==> src/rtl/modular_double_seq_pkg.sv <==
// Shared constants, state type and input-reduction helper for the modular doubler.
// Included by every other file of the modular_double_seq slice.
package kd_params_pkg;

  localparam int DATA_W = 24;
  localparam int K_W    = 5;
  localparam int LANE_K = 12;
  localparam int LANE_D = 23;

  localparam logic [11:0] Q_K = 12'd3329;
  localparam logic [22:0] Q_D = 23'd8380417;

  typedef enum logic [1:0] {IDLE, RUN, DONE} state_t;

  // Brings each lane from [0, 2q) into [0, q) with a single conditional subtract.
  function automatic logic [23:0] reduceWord(input logic [23:0] x, input logic dil);
    logic [11:0] hi;
    logic [11:0] lo;
    logic [22:0] d;
    hi = x[23:12];
    lo = x[11:0];
    d  = x[22:0];
    if (dil) begin
      return {1'b0, (d >= Q_D) ? (d - Q_D) : d};
    end
    return {(hi >= Q_K) ? (hi - Q_K) : hi, (lo >= Q_K) ? (lo - Q_K) : lo};
  endfunction

endpackage

==> src/rtl/modular_double_seq_if.sv <==
// Handshake bundle of the modular doubler: input word/count/mode and result side.
interface modular_double_seq_if;
  import kd_params_pkg::*;

  logic              in_valid;
  logic              in_ready;
  logic [DATA_W-1:0] x_in;
  logic [K_W-1:0]    k_in;
  logic              KD_mode;
  logic              out_valid;
  logic              out_ready;
  logic [DATA_W-1:0] y_out;
  logic              busy;

  modport master (
    output in_valid, x_in, k_in, KD_mode, out_ready,
    input  in_ready, out_valid, y_out, busy
  );

  modport slave (
    input  in_valid, x_in, k_in, KD_mode, out_ready,
    output in_ready, out_valid, y_out, busy
  );

endinterface

==> src/rtl/modular_double_seq_lane.sv <==
// One lane of "double and conditionally subtract q"; purely combinational.
module modular_double_lane #(
  parameter int unsigned      W = 12,
  parameter logic [W-1:0]     Q = 12'd3329
) (
  input  logic [W-1:0] d_i,
  output logic [W-1:0] y_o
);

  logic [W:0] t;

  assign t = {d_i, 1'b0};
  // With d < q the result is below q, so the wrap of the W-bit subtract is harmless.
  assign y_o = (t >= {1'b0, Q}) ? (t[W-1:0] - Q) : t[W-1:0];

endmodule

==> src/rtl/modular_double_seq.sv <==
// Sequential modular doubler: y = x * 2^k mod q, Kyber (2x12-bit) or Dilithium (1x23-bit).
// Define MODULAR_DOUBLE_DUAL_STEP_EN to perform two doublings per RUN cycle.
module modular_double_seq
  import kd_params_pkg::*;
(
  input logic                clk,
  input logic                rst,
  modular_double_seq_if.slave bus
);

  state_t            state_q, state_d;
  logic [DATA_W-1:0] data_q, data_d;
  logic [K_W-1:0]    cnt_q, cnt_d;
  logic              mode_q, mode_d;

  logic [DATA_W-1:0] stepOne;
  logic [11:0]       kyHOne, kyLOne;
  logic [22:0]       dilOne;

  modular_double_lane #(.W(LANE_K), .Q(Q_K)) uKyH1 (.d_i(data_q[23:12]), .y_o(kyHOne));
  modular_double_lane #(.W(LANE_K), .Q(Q_K)) uKyL1 (.d_i(data_q[11:0]),  .y_o(kyLOne));
  modular_double_lane #(.W(LANE_D), .Q(Q_D)) uDil1 (.d_i(data_q[22:0]),  .y_o(dilOne));

  assign stepOne = mode_q ? {1'b0, dilOne} : {kyHOne, kyLOne};

`ifdef MODULAR_DOUBLE_DUAL_STEP_EN
  logic [DATA_W-1:0] stepTwo;
  logic [11:0]       kyHTwo, kyLTwo;
  logic [22:0]       dilTwo;

  modular_double_lane #(.W(LANE_K), .Q(Q_K)) uKyH2 (.d_i(stepOne[23:12]), .y_o(kyHTwo));
  modular_double_lane #(.W(LANE_K), .Q(Q_K)) uKyL2 (.d_i(stepOne[11:0]),  .y_o(kyLTwo));
  modular_double_lane #(.W(LANE_D), .Q(Q_D)) uDil2 (.d_i(stepOne[22:0]),  .y_o(dilTwo));

  assign stepTwo = mode_q ? {1'b0, dilTwo} : {kyHTwo, kyLTwo};
`endif

  always_ff @(posedge clk) begin
    if (rst) begin
      state_q <= IDLE;
      data_q  <= '0;
      cnt_q   <= '0;
      mode_q  <= 1'b0;
    end else begin
      state_q <= state_d;
      data_q  <= data_d;
      cnt_q   <= cnt_d;
      mode_q  <= mode_d;
    end
  end

  always_comb begin
    state_d = state_q;
    data_d  = data_q;
    cnt_d   = cnt_q;
    mode_d  = mode_q;
    unique case (state_q)
      IDLE: begin
        if (bus.in_valid) begin
          data_d  = reduceWord(bus.x_in, bus.KD_mode);
          cnt_d   = bus.k_in;
          mode_d  = bus.KD_mode;
          state_d = (bus.k_in == '0) ? DONE : RUN;
        end
      end
      RUN: begin
`ifdef MODULAR_DOUBLE_DUAL_STEP_EN
        // An odd remaining count finishes with a lone single step.
        if (cnt_q == 5'd1) begin
          data_d = stepOne;
          cnt_d  = '0;
        end else begin
          data_d = stepTwo;
          cnt_d  = cnt_q - 5'd2;
        end
        if (cnt_q <= 5'd2) begin
          state_d = DONE;
        end
`else
        data_d = stepOne;
        cnt_d  = cnt_q - 5'd1;
        if (cnt_q == 5'd1) begin
          state_d = DONE;
        end
`endif
      end
      DONE: begin
        if (bus.out_ready) begin
          state_d = IDLE;
        end
      end
      default: state_d = IDLE;
    endcase
  end

  // The result is exposed only while DONE so y_out moves solely on state changes.
  assign bus.in_ready  = (state_q == IDLE);
  assign bus.out_valid = (state_q == DONE);
  assign bus.busy      = (state_q != IDLE);
  assign bus.y_out     = (state_q == DONE) ? data_q : '0;

endmodule

==> src/flat_wrapper.sv <==
// flat-port wrapper written by rule: the top's interface ports become plain ports
module modular_double_seq_flat import kd_params_pkg::*;
  (clk, rst, bus_in_valid, bus_x_in, bus_k_in, bus_KD_mode, bus_out_ready, bus_in_ready, bus_out_valid, bus_y_out, bus_busy);
  modular_double_seq_if bus_i ();
  input logic clk;
  input logic rst;
  input wire logic [$bits(bus_i.in_valid)-1:0] bus_in_valid;
  input wire logic [$bits(bus_i.x_in)-1:0] bus_x_in;
  input wire logic [$bits(bus_i.k_in)-1:0] bus_k_in;
  input wire logic [$bits(bus_i.KD_mode)-1:0] bus_KD_mode;
  input wire logic [$bits(bus_i.out_ready)-1:0] bus_out_ready;
  output wire logic [$bits(bus_i.in_ready)-1:0] bus_in_ready;
  output wire logic [$bits(bus_i.out_valid)-1:0] bus_out_valid;
  output wire logic [$bits(bus_i.y_out)-1:0] bus_y_out;
  output wire logic [$bits(bus_i.busy)-1:0] bus_busy;
  assign bus_i.in_valid = bus_in_valid;
  assign bus_i.x_in = bus_x_in;
  assign bus_i.k_in = bus_k_in;
  assign bus_i.KD_mode = bus_KD_mode;
  assign bus_i.out_ready = bus_out_ready;
  assign bus_in_ready = bus_i.in_ready;
  assign bus_out_valid = bus_i.out_valid;
  assign bus_y_out = bus_i.y_out;
  assign bus_busy = bus_i.busy;
  modular_double_seq u_core (.clk(clk), .rst(rst), .bus(bus_i));
endmodule
==> config.mk <==
export PLATFORM = ihp-sg13g2
export DESIGN_NAME = modular_double_seq_flat
export DESIGN_NICKNAME = d
export VERILOG_FILES = /design/src/rtl/modular_double_seq_pkg.sv /design/src/rtl/modular_double_seq_if.sv /design/src/rtl/modular_double_seq_lane.sv /design/src/rtl/modular_double_seq.sv /design/src/flat_wrapper.sv
export SDC_FILE = /design/constraint.sdc
export NUM_CORES = 1
export LEC_CHECK = 0
export BUFFER_PORTS_ARGS = -buffer_cell sg13g2_buf_4
export CORE_MARGIN = 22
export CORE_UTILIZATION = 40
export DETAILED_ROUTE_END_ITERATION = 12
export GPL_ROUTABILITY_DRIVEN = 0
export GPL_TIMING_DRIVEN = 0
export PLACE_DENSITY_LB_ADDON = 0.25
export SLEW_MARGIN = 25
export SYNTH_ARGS = -nofsm -noshare
export SYNTH_HDL_FRONTEND = slang
export SYNTH_SLANG_ARGS = --single-unit
==> constraint.sdc <==
create_clock -name clk -period 4.7 [get_ports clk]
set_clock_uncertainty 0.2 [all_clocks]
set_input_delay 0.705 -clock clk [delete_from_list [all_inputs] [get_ports clk]]
set_output_delay 0.705 -clock clk [all_outputs]
set_load 0.02 [all_outputs]
==> impl_metrics.py, run 1 <==
metrics = {
    "run_status": {
        "status": "finished, final reports clean",
    },
    "routing": {
        "wl_metal4_um": 838,
        "wl_metal3_mm": 7.40,
        "drc_errors": 0,
        "vias": 3847,
        "wirelength_mm": 16.4,
        "metal2_length_mm": 8.16,
        "post_drt_wl_per_cell_um": 27.5,
        "firstDrtPassIters": 4,
        "drt_iter0_markers": 229,
        "ant_nets": 0,
        "avgViaCountPerCell": 6.44,
    },
    "sta": {
        "finalHoldViolCount": 0,
        "rsz0062_at_grt": "false",
        "tightest_slew_ps": 329,
        "clock.fmax_mhz": 410,
        "drv_fanout": 0,
        "relSlewSlack": 0.869,
        "min_period_over_period": 0.518,
        "slew_viol_final": 0,
        "fin_setup_tns_ps": 0,
        "setup_viol": 0,
        "fin_crit_ps": 2440,
        "fin_ws_ps": 2260,
    },
    "synthesis": {
        "yosysSeqAreaShare": 0.262,
        "synth_area_leaders": "dfrbpq_1 (26%), o21ai_1 (8.0%), nand2_1 (5.3%)",
        "yosys_warnings": 1,
        "postSynthCellCount": 478,
        "synth_top_area_share": 0.262,
        "post-synth-top-area-cell": "dfrbpq_1",
        "synthDistinctLibCells": 37,
        "syn_area_per_cell_sq_um": 12.5,
        "synth-seq-cells": 32,
        "syn-cell-area_sq_um": 5990,
        "dominantRegCellSynth": "dfrbpq_1",
    },
    "hold_path": {
        "hp-start": "u_core.cnt_q[4]",
        "hp-class": "flop to flop",
        "holdPathEnd": "u_core.cnt_q[4]",
        "holdPathStages": 2,
    },
    "global_routing": {
        "antenna_found_initial": 0,
        "overflow": 0,
        "grt_first_pass_wirelength_mm": 25.7,
        "grtUsageTotal": 0.0813,
        "grt_use_metal4": 0.00195,
        "grt_max_degree": 9,
        "grt_pass1_vias": 3788,
        "use_metal3": 0.129,
        "grt_most_used_layer": "Metal2",
        "grtUsagemetal2": 0.204,
    },
    "cts": {
        "cts_buffers": 9,
        "ctsHoldBuffers": 0,
        "clk_latency_ps": 230,
        "cts_setup_buffers": 0,
        "root_buffer": "buf_4",
        "tritoncts": "built",
        "htree_levels": 3,
        "ctsResizeCount": 0,
        "cts_sinks": 32,
        "clk_pin_slew_ps": 40,
        "clockBufferDepth": 2,
    },
    "setup_path": {
        "rrSetupSlack_ps": 2710,
        "crit_type": "flop to primary output",
        "critPathMaxStageDelay_ps": 280,
        "cp-start-kind": "flop",
        "worstPathRequired_ps": 3800,
        "path_cells": "inv_1 > nor2_1 > buf_1 > buf_1 > and2_1 > buf_4",
        "cp_max_fo": 8,
        "slowest_stage": "nor2_1",
        "critPathCaptureType": "primary output",
        "worstPathArrival_ps": 1530,
        "r2r_cells": 10,
        "cpMostUsedCell": "buf_1",
        "worst-path-buf-inv": 4,
        "r2r-start": "u_core.data_q[8]",
        "r2r_end": "u_core.data_q[18]",
        "cp_top_family": "buffers and inverters",
    },
    "final_layout": {
        "num-fill-cells": 920,
        "nets": 633,
        "n_antenna_cell": 0,
        "area_delta_synth_final_pct": 22.2,
        "layout-drive-gt1-share": 0.173,
    },
    "pwr": {
        "p_clk_frac": 0.158,
        "intPower_mw": 0.623,
        "swShare": 0.307,
        "p_per_area_nw_per_um2": 123,
        "p_comb_frac": 0.359,
        "switching_power_mw": 0.277,
        "vdd_ir_drop_max_uv": 1900,
        "p_leak_nw": 501,
        "seqPwrFrac": 0.483,
    },
    "die": {
        "pin_count": 61,
        "dieArea_sq_um": 27700,
        "coreArea_sq_um": 14700,
        "die_h_um": 166,
        "initial_utilization": 0.406,
        "die_x_um": 166,
        "taps": 0,
        "rows": 32,
    },
    "placement": {
        "port_buffers": 55,
        "pre_cts_ws_ps": 2120,
        "dpl.hpwl_mm": 13.4,
    },
    "job": {
        "drv_cap": 0,
    },
}
==> worst max path at each step <==
| stage | from | cells past startpoint | end |
|---|---|---|---|
| 2_1_floorplan | bus_x_in[2] | 10 | u_core.data_q[3] |
| 3_3_place_gp | bus_x_in[2] | 11 | u_core.data_q[3] |
| 3_5_place_dp | bus_x_in[2] | 12 | u_core.data_q[2] |
| 4_1_cts | u_core.state_q[1] | 6 | bus_y_out[12] |
| 5_1_grt | u_core.state_q[1] | 6 | bus_y_out[12] |
| 6_report | u_core.state_q[1] | 6 | bus_y_out[12] |
==> worst reg2reg max path, stage by stage (launching register included) <==
cell and delay [ps]:
dfrbpq_1 200, buf_16 80, buf_1 150, nor4_2 250, nand4_1 310, and3_1 150, buf_4 90, a22oi_1 110
xnor2_1 110, a221oi_1 160, nor2_1 60
==> cell usage in the layout (no fill, tap or decap), types with 11 or more instances in the layout <==
master / count
and2_1: 33
a21oi_1: 32
nor2_1: 44
buf_4: 70
o21ai_1: 53
inv_1: 12
buf_1: 43
tiehi: 32
dfrbpq_1: 32
xnor2_1: 19
nor3_1: 23
buf_2: 12
nand2_1: 44
nor2b_1: 11
nand3_1: 27
a22oi_1: 18
a221oi_1: 14
==> metal layers <==
metal,up-vias,share of wire
Metal1,1909,-
Metal2,1766,0.50
Metal3,165,0.45
Metal4,7,0.051
Metal5,-,0.0013
==> metrics by stage <==
step / instances / utilization / hold slack (ps) / instance area (sq um) / power, mW
global placement: 564 / 0.476 / 121 / 7020 / 0.739
floorplan: 509 / - / 94.1 / 6220 / 0.652
global route: 597 / 0.496 / 165 / 7320 / 0.951
detailed placement: 588 / 0.488 / 124 / 7190 / 0.757
finish: 597 / 0.496 / 130 / 7320 / 0.901
CTS: 597 / 0.496 / 137 / 7320 / 0.901
==> registers in the layout (all words and copies together) (netlist names) <==
signal          count
u_core.cnt_q        5
u_core.data_q      24
u_core.mode_q       1
u_core.state_q      2
==> power groups by stage <==
stage,Clock [mW],Sequential (mW),Combinational (mW)
after floorplan,0,0.435,0.217
after global placement,0,0.438,0.301
after detailed placement,0,0.439,0.318
after CTS,0.147,0.435,0.320
after global routing,0.159,0.437,0.355
final,0.143,0.435,0.323
==> cells in the mapped netlist (8+ instances only) <==
cell type   n
and2_1     33
nand2_1    44
nor3_1     23
o21ai_1    53
a22oi_1    18
a21oi_1    32
buf_1      19
inv_1      12
nand2b_1    9
xnor2_1    19
nor2b_1    11
nand3_1    27
and3_1      8
nor2_1     44
nand4_1     8
buf_2      12
nor4_1     10
a221oi_1   14
dfrbpq_1   32
==> cell type report <==
| type | instances | area [sq um] | share of cell area |
|---|---|---|---|
| Multi-Input combinational cell | 385 | 3760 | 0.514 |
| Sequential cell | 32 | 1570 | 0.214 |
| Timing Repair Buffer | 79 | 973 | 0.133 |
| Buffer | 45 | 566 | 0.0773 |
| Tie cell | 32 | 232 | 0.0317 |
| Clock buffer | 9 | 131 | 0.0178 |
| Inverter | 15 | 87.1 | 0.0119 |
==> logic make-up (layout without fill, tap and decap cells) <==
group           Yosys count  after routing  share of synthesized area
other cells               1             32                    0.00121
xor+xnor                 24             24                     0.0581
flops                    32             32                      0.262
simple gates            236            236                      0.356
mux                       2              2                    0.00606
compound gates          123            123                      0.208
buf+inv                  60            148                      0.109
No activity file was read; power rests on OpenSTA's default activity.
==> run 2: changes to the inputs <==
==> constraint.sdc (replaced) <==
create_clock -name clk -period 2 [get_ports clk]
set_clock_uncertainty 0.2 [all_clocks]
set_input_delay 0.3 -clock clk [delete_from_list [all_inputs] [get_ports clk]]
set_output_delay 0.3 -clock clk [all_outputs]
set_load 0.02 [all_outputs]
==> impl_metrics.py, run 2 (same netlist as run 1, synthesis figures left out) <==
metrics = {
    "placement": {
        "port_buffers": 55,
        "placed_cell_area_sq_um": 7190,
        "placed_cells": 588,
        "dpl.hpwl_mm": 13.4,
    },
    "global_routing": {
        "grt_first_pass_wirelength_mm": 25.7,
        "use_metal3": 0.129,
        "grt_max_degree": 9,
        "antenna_found_initial": 0,
        "grtUsagemetal2": 0.203,
        "grtUsageTotal": 0.0813,
        "overflow": 0,
        "grt_most_used_layer": "Metal2",
        "grt_use_metal4": 0.00227,
        "grt_pass1_vias": 3791,
    },
    "routing": {
        "drt_iter0_markers": 244,
        "avgViaCountPerCell": 6.39,
        "vias": 3880,
        "post_drt_wl_per_cell_um": 27.3,
        "firstDrtPassIters": 4,
        "ant_nets": 0,
        "wirelength_mm": 16.6,
        "drc_errors": 0,
    },
    "pwr": {
        "p_per_area_nw_per_um2": 287,
        "power_mw": 2.13,
        "vdd_ir_drop_max_uv": 4360,
        "p_leak_nw": 495,
    },
    "cts": {
        "cts_buffers": 9,
        "clockBufferDepth": 2,
        "htree_levels": 3,
        "cts_sinks": 32,
        "ctsHoldBuffers": 0,
        "tritoncts": "built",
        "clk_pin_slew_ps": 40,
        "root_buffer": "buf_4",
        "clk_latency_ps": 230,
    },
    "sta": {
        "clock.fmax_mhz": 539,
        "min_period_over_period": 0.928,
        "fin_crit_ps": 1860,
        "tightest_slew_ps": 322,
        "rsz0062_at_grt": "false",
        "relSlewSlack": 0.872,
        "fin_hold_ws_ps": 23.0,
        "setup_viol": 0,
        "slew_viol_final": 0,
        "finalHoldViolCount": 0,
        "drv_fanout": 0,
    },
    "die": {
        "rows": 32,
        "taps": 0,
        "die_h_um": 166,
        "coreArea_sq_um": 14700,
        "pin_count": 61,
        "dieArea_sq_um": 27700,
        "die_x_um": 166,
        "initial_utilization": 0.406,
    },
    "final_layout": {
        "layout-drive-gt1-share": 0.186,
        "largestRegisters": "u_core.data_q: 24 flops, u_core.cnt_q: 5 flops, u_core.state_q: 2 flops",
        "regMostFlops": "u_core.data_q",
        "n_antenna_cell": 0,
        "finish.utilization": 0.503,
        "layout_common_cells": "buf_4 (70), o21ai_1 (53), buf_1 (46), nand2_1 (44), nor2_1 (43)",
        "final_area_sq_um": 7420,
        "area_delta_synth_final_pct": 23.9,
        "nets": 643,
        "mostFrequentLayoutCell": "buf_4",
        "largest_reg_flops": 24,
        "final_cells": 607,
    },
    "job": {
        "drv_cap": 0,
    },
    "setup_path": {
        "rrSetupSlack_ps": 150,
        "critPathMaxStageDelay_ps": 200,
        "path_cells": "buf_4 > nor3_2 > nand3_1 > buf_2 > buf_2 > o21ai_1 > buf_4 > buf_2 > a21oi_1 > nor2b_1 > xnor2_1 > a221oi_1",
        "worstPathArrival_ps": 1720,
        "worstPathRequired_ps": 1870,
        "cp-start-kind": "primary input",
        "slowest_stage": "a221oi_1",
        "crit_type": "primary input to flop",
        "critPathCaptureType": "flop",
        "cp_max_fo": 8,
        "cpMostUsedCell": "buf_2",
    },
    "run_status": {
        "status": "finished, final reports clean",
    },
    "hold_path": {
        "hp-class": "primary input to flop",
    },
}
## run 2: cell count changes in the layout (fill, tap and decap cells not counted)
cell / before / now
nor2_2: 1 / 2
nor3_1: 23 / 21
nor3_2: 4 / 6
buf_2: 12 / 19
nor2_1: 44 / 43
buf_1: 43 / 46
## run 2: worst paths after layout
path	startpoint	to	cells after the start
worst max-delay path	bus_x_in[2]	u_core.data_q[2]	12
worst min-delay path	rst	u_core.cnt_q[4]	2
worst max register to register	u_core.state_q[0]	u_core.cnt_q[0]	8
worst min register to register	u_core.cnt_q[4]	u_core.cnt_q[4]	2
## run 2: per-stage QoR
stage	TNS [ps]	setup WS, ps
4_1_cts	0	36.1
5_1_grt	0	8.62
6_report	0	144
2_1_floorplan	0	388
3_3_place_gp	0	152
3_5_place_dp	-887	-171
## run 2: repair_timing
item	CTS	global route
setup buffers	0	10
gates resized for setup	1	8
setup endpoints to repair	8	20
endpoints found under the hold margin	0	0
pin swaps	0	5
## run 2: area by class of cell
class                           instances  area (sq um)
Buffer                                 45           566
Sequential cell                        32          1570
Multi-Input combinational cell        385          3780
Clock buffer                            9           131
Inverter                               15          87.1
Fill cell                             915          7320
Tie cell                               32           232
Timing Repair Buffer                   89          1060
## run 2: power breakdown
group / switching, mW / internal [mW] / total [mW]
Combinational: 0.444 / 0.328 / 0.772
Sequential: 0.0414 / 0.980 / 1.02
Clock: 0.168 / 0.165 / 0.333
## run 2: layer usage
| metal | wire [um] | vias up |
|---|---|---|
| Metal1 | - | 1930 |
| Metal2 | 8100 | 1753 |
| Metal3 | 7340 | 184 |
| Metal4 | 1100 | 13 |
| Metal5 | 57 | - |
## run 2: critical path, delay by kind of cell
kind            cells  cell delay [ps]
compound gates      3              430
xor+xnor            1               90
buf+inv             5              540
simple gates        3              360
==> run 3: changes to the inputs <==
--- a/config.mk
+++ b/config.mk
@@ -5,6 +5,7 @@
 export SDC_FILE = /design/constraint.sdc
 export NUM_CORES = 1
 export LEC_CHECK = 0
+export ABC_AREA = 1
 export BUFFER_PORTS_ARGS = -buffer_cell sg13g2_buf_4
 export CORE_MARGIN = 22
 export CORE_UTILIZATION = 40
==> impl_metrics.py, run 3 <==
metrics = {
    "job": {
        "drv_cap": 0,
    },
    "global_routing": {
        "grt_max_degree": 9,
        "grt_use_metal4": 0.00170,
        "grt_most_used_layer": "Metal2",
        "use_metal3": 0.127,
        "overflow": 0,
        "grtUsageTotal": 0.0765,
        "antenna_found_initial": 0,
        "grt_first_pass_wirelength_mm": 23.7,
        "grt_pass1_vias": 3819,
        "grtUsagemetal2": 0.184,
    },
    "setup_path": {
        "path_cells": "nor3_2 > nor2b_2 > nand3_1 > nand3_1 > nand2_2 > nand2_2 > nand2_2 > buf_4 > buf_2 > nand2_2 > nor2b_1 > nor2_2 > nand2_1 > nand2_2 > nor2_2 > nor2_2",
        "critPathMaxStageDelay_ps": 220,
        "cp-start-kind": "flop",
        "cp_top_family": "simple AND/OR/NAND/NOR gates",
        "worst-path-buf-inv": 2,
        "critPathCaptureType": "flop",
        "worstPathArrival_ps": 1800,
        "cpMostUsedCell": "nand2_2",
        "crit_type": "flop to flop",
        "slowest_stage": "dfrbpq_1",
        "cp_max_fo": 8,
        "worstPathRequired_ps": 1900,
    },
    "die": {
        "die_h_um": 165,
        "taps": 0,
        "pin_count": 61,
        "rows": 31,
        "die_x_um": 165,
        "initial_utilization": 0.414,
        "coreArea_sq_um": 14200,
        "dieArea_sq_um": 27300,
    },
    "final_layout": {
        "layout_common_cells": "nand2_1 (107), buf_4 (68), a21oi_1 (68), inv_1 (63), nor2_1 (58)",
        "largestRegisters": "u_core.data_q: 24 flops, u_core.cnt_q: 5 flops, u_core.state_q: 2 flops",
        "mostFrequentLayoutCell": "nand2_1",
        "n_antenna_cell": 0,
        "regArea_sq_um": 1570,
        "final_cells": 661,
        "num-fill-cells": 900,
        "final_area_sq_um": 7300,
        "finish.utilization": 0.515,
        "largest_reg_flops": 24,
        "area_delta_synth_final_pct": 24.2,
        "layout-drive-gt1-share": 0.197,
        "multiInputGateArea_sq_um": 3710,
        "regMostFlops": "u_core.data_q",
        "nets": 697,
    },
    "sta": {
        "tightest_slew_ps": 321,
        "fin_hold_ws_ps": 14.6,
        "slew_viol_final": 0,
        "finalHoldViolCount": 0,
        "relSlewSlack": 0.872,
        "clock.fmax_mhz": 528,
        "fin_setup_tns_ps": 0,
        "fin_crit_ps": 1890,
        "drv_fanout": 0,
        "setup_viol": 0,
        "fin_ws_ps": 105,
        "min_period_over_period": 0.947,
    },
    "cts": {
        "clk_latency_ps": 220,
        "htree_levels": 3,
        "cts_buffers": 9,
        "root_buffer": "buf_4",
        "cts_sinks": 32,
        "tritoncts": "built",
        "clk_pin_slew_ps": 40,
        "clockBufferDepth": 2,
    },
    "synthesis": {
        "synth_top_area_share": 0.267,
        "synth_area_leaders": "dfrbpq_1 (27%), nand2_1 (13%), a21oi_1 (11%)",
        "yosysMostFrequentCell": "nand2_1",
        "postSynthCellCount": 537,
        "post-synth-top-area-cell": "dfrbpq_1",
        "yosys_warnings": 1,
        "dominantRegCellSynth": "dfrbpq_1",
        "yosysSeqAreaShare": 0.267,
        "synthDistinctLibCells": 32,
        "syn-cell-area_sq_um": 5880,
        "synth_common_cells": "nand2_1 (108), a21oi_1 (68), inv_1 (64), nor2_1 (59), nand3_1 (46)",
        "synth-seq-cells": 32,
        "syn_area_per_cell_sq_um": 10.9,
    },
    "placement": {
        "dpl.hpwl_mm": 12.4,
        "placed_cells": 643,
        "port_buffers": 58,
        "pre_cts_ws_ps": -151,
        "placed_cell_area_sq_um": 7070,
    },
    "routing": {
        "ant_nets": 0,
        "metal2_length_mm": 7.17,
        "drc_errors": 0,
        "vias": 3932,
        "post_drt_wl_per_cell_um": 23.1,
        "firstDrtPassIters": 4,
        "wirelength_mm": 15.3,
        "wl_metal3_mm": 7.10,
        "wl_metal4_mm": 1.00,
        "drt_iter0_markers": 238,
        "avgViaCountPerCell": 5.95,
    },
    "pwr": {
        "vdd_ir_drop_max_uv": 12400,
        "p_per_area_nw_per_um2": 490,
        "power_mw": 3.57,
        "p_leak_nw": 457,
    },
    "hold_path": {
        "hp-class": "primary input to flop",
    },
    "run_status": {
        "status": "finished, final reports clean",
    },
}
run 3: area by class of cell:
type                    count  share of cell area
tie cells                  32              0.0318
plain buffers              20              0.0336
flip-flops and latches     32               0.215
clock buffers               9              0.0179
inverters                  67              0.0510
repair buffers             84               0.142
multi-input cells         417               0.508
run 3: logic make-up after synthesis:
logic type / after synthesis / synth area share
and+or+nand+nor: 297 / 0.430
xor gates and xnor gates: 4 / 0.00988
AOI/OAI and AO/OA: 116 / 0.187
DFF: 32 / 0.267
buffers and inverters: 87 / 0.105
other: 1 / 0.00124
run 3: worst paths after layout:
check | startpoint | to | depth (start not counted) | slack [ps]
max reg2reg | u_core.data_q[0] | u_core.data_q[6] | 16 | 110
max | u_core.data_q[0] | u_core.data_q[6] | 16 | 110
min | rst | u_core.data_q[1] | 2 | 10
min reg2reg | u_core.cnt_q[4] | u_core.cnt_q[4] | 2 | 130
run 3: power breakdown:
part	internal [mW]	switching, mW
logic	0.735	1.16
registers	1.20	0.148
clock network	0.164	0.159
total	2.10	1.47
run 3: layer usage:
metal,share of wire,vias to the layer above
Metal1,-,2012
Metal2,0.47,1753
Metal3,0.46,165
Metal5,0.0012,-
Metal4,0.066,2
run 3: timing repair:
action | 4_1_cts | 5_1_grt
hold endpoints to repair | 0 | 0
setup buffers | 0 | 9
pin swaps | 0 | 3
hold buffers | 0 | 0
gates resized for setup | 5 | 7
endpoints found under the setup margin | 22 | 13
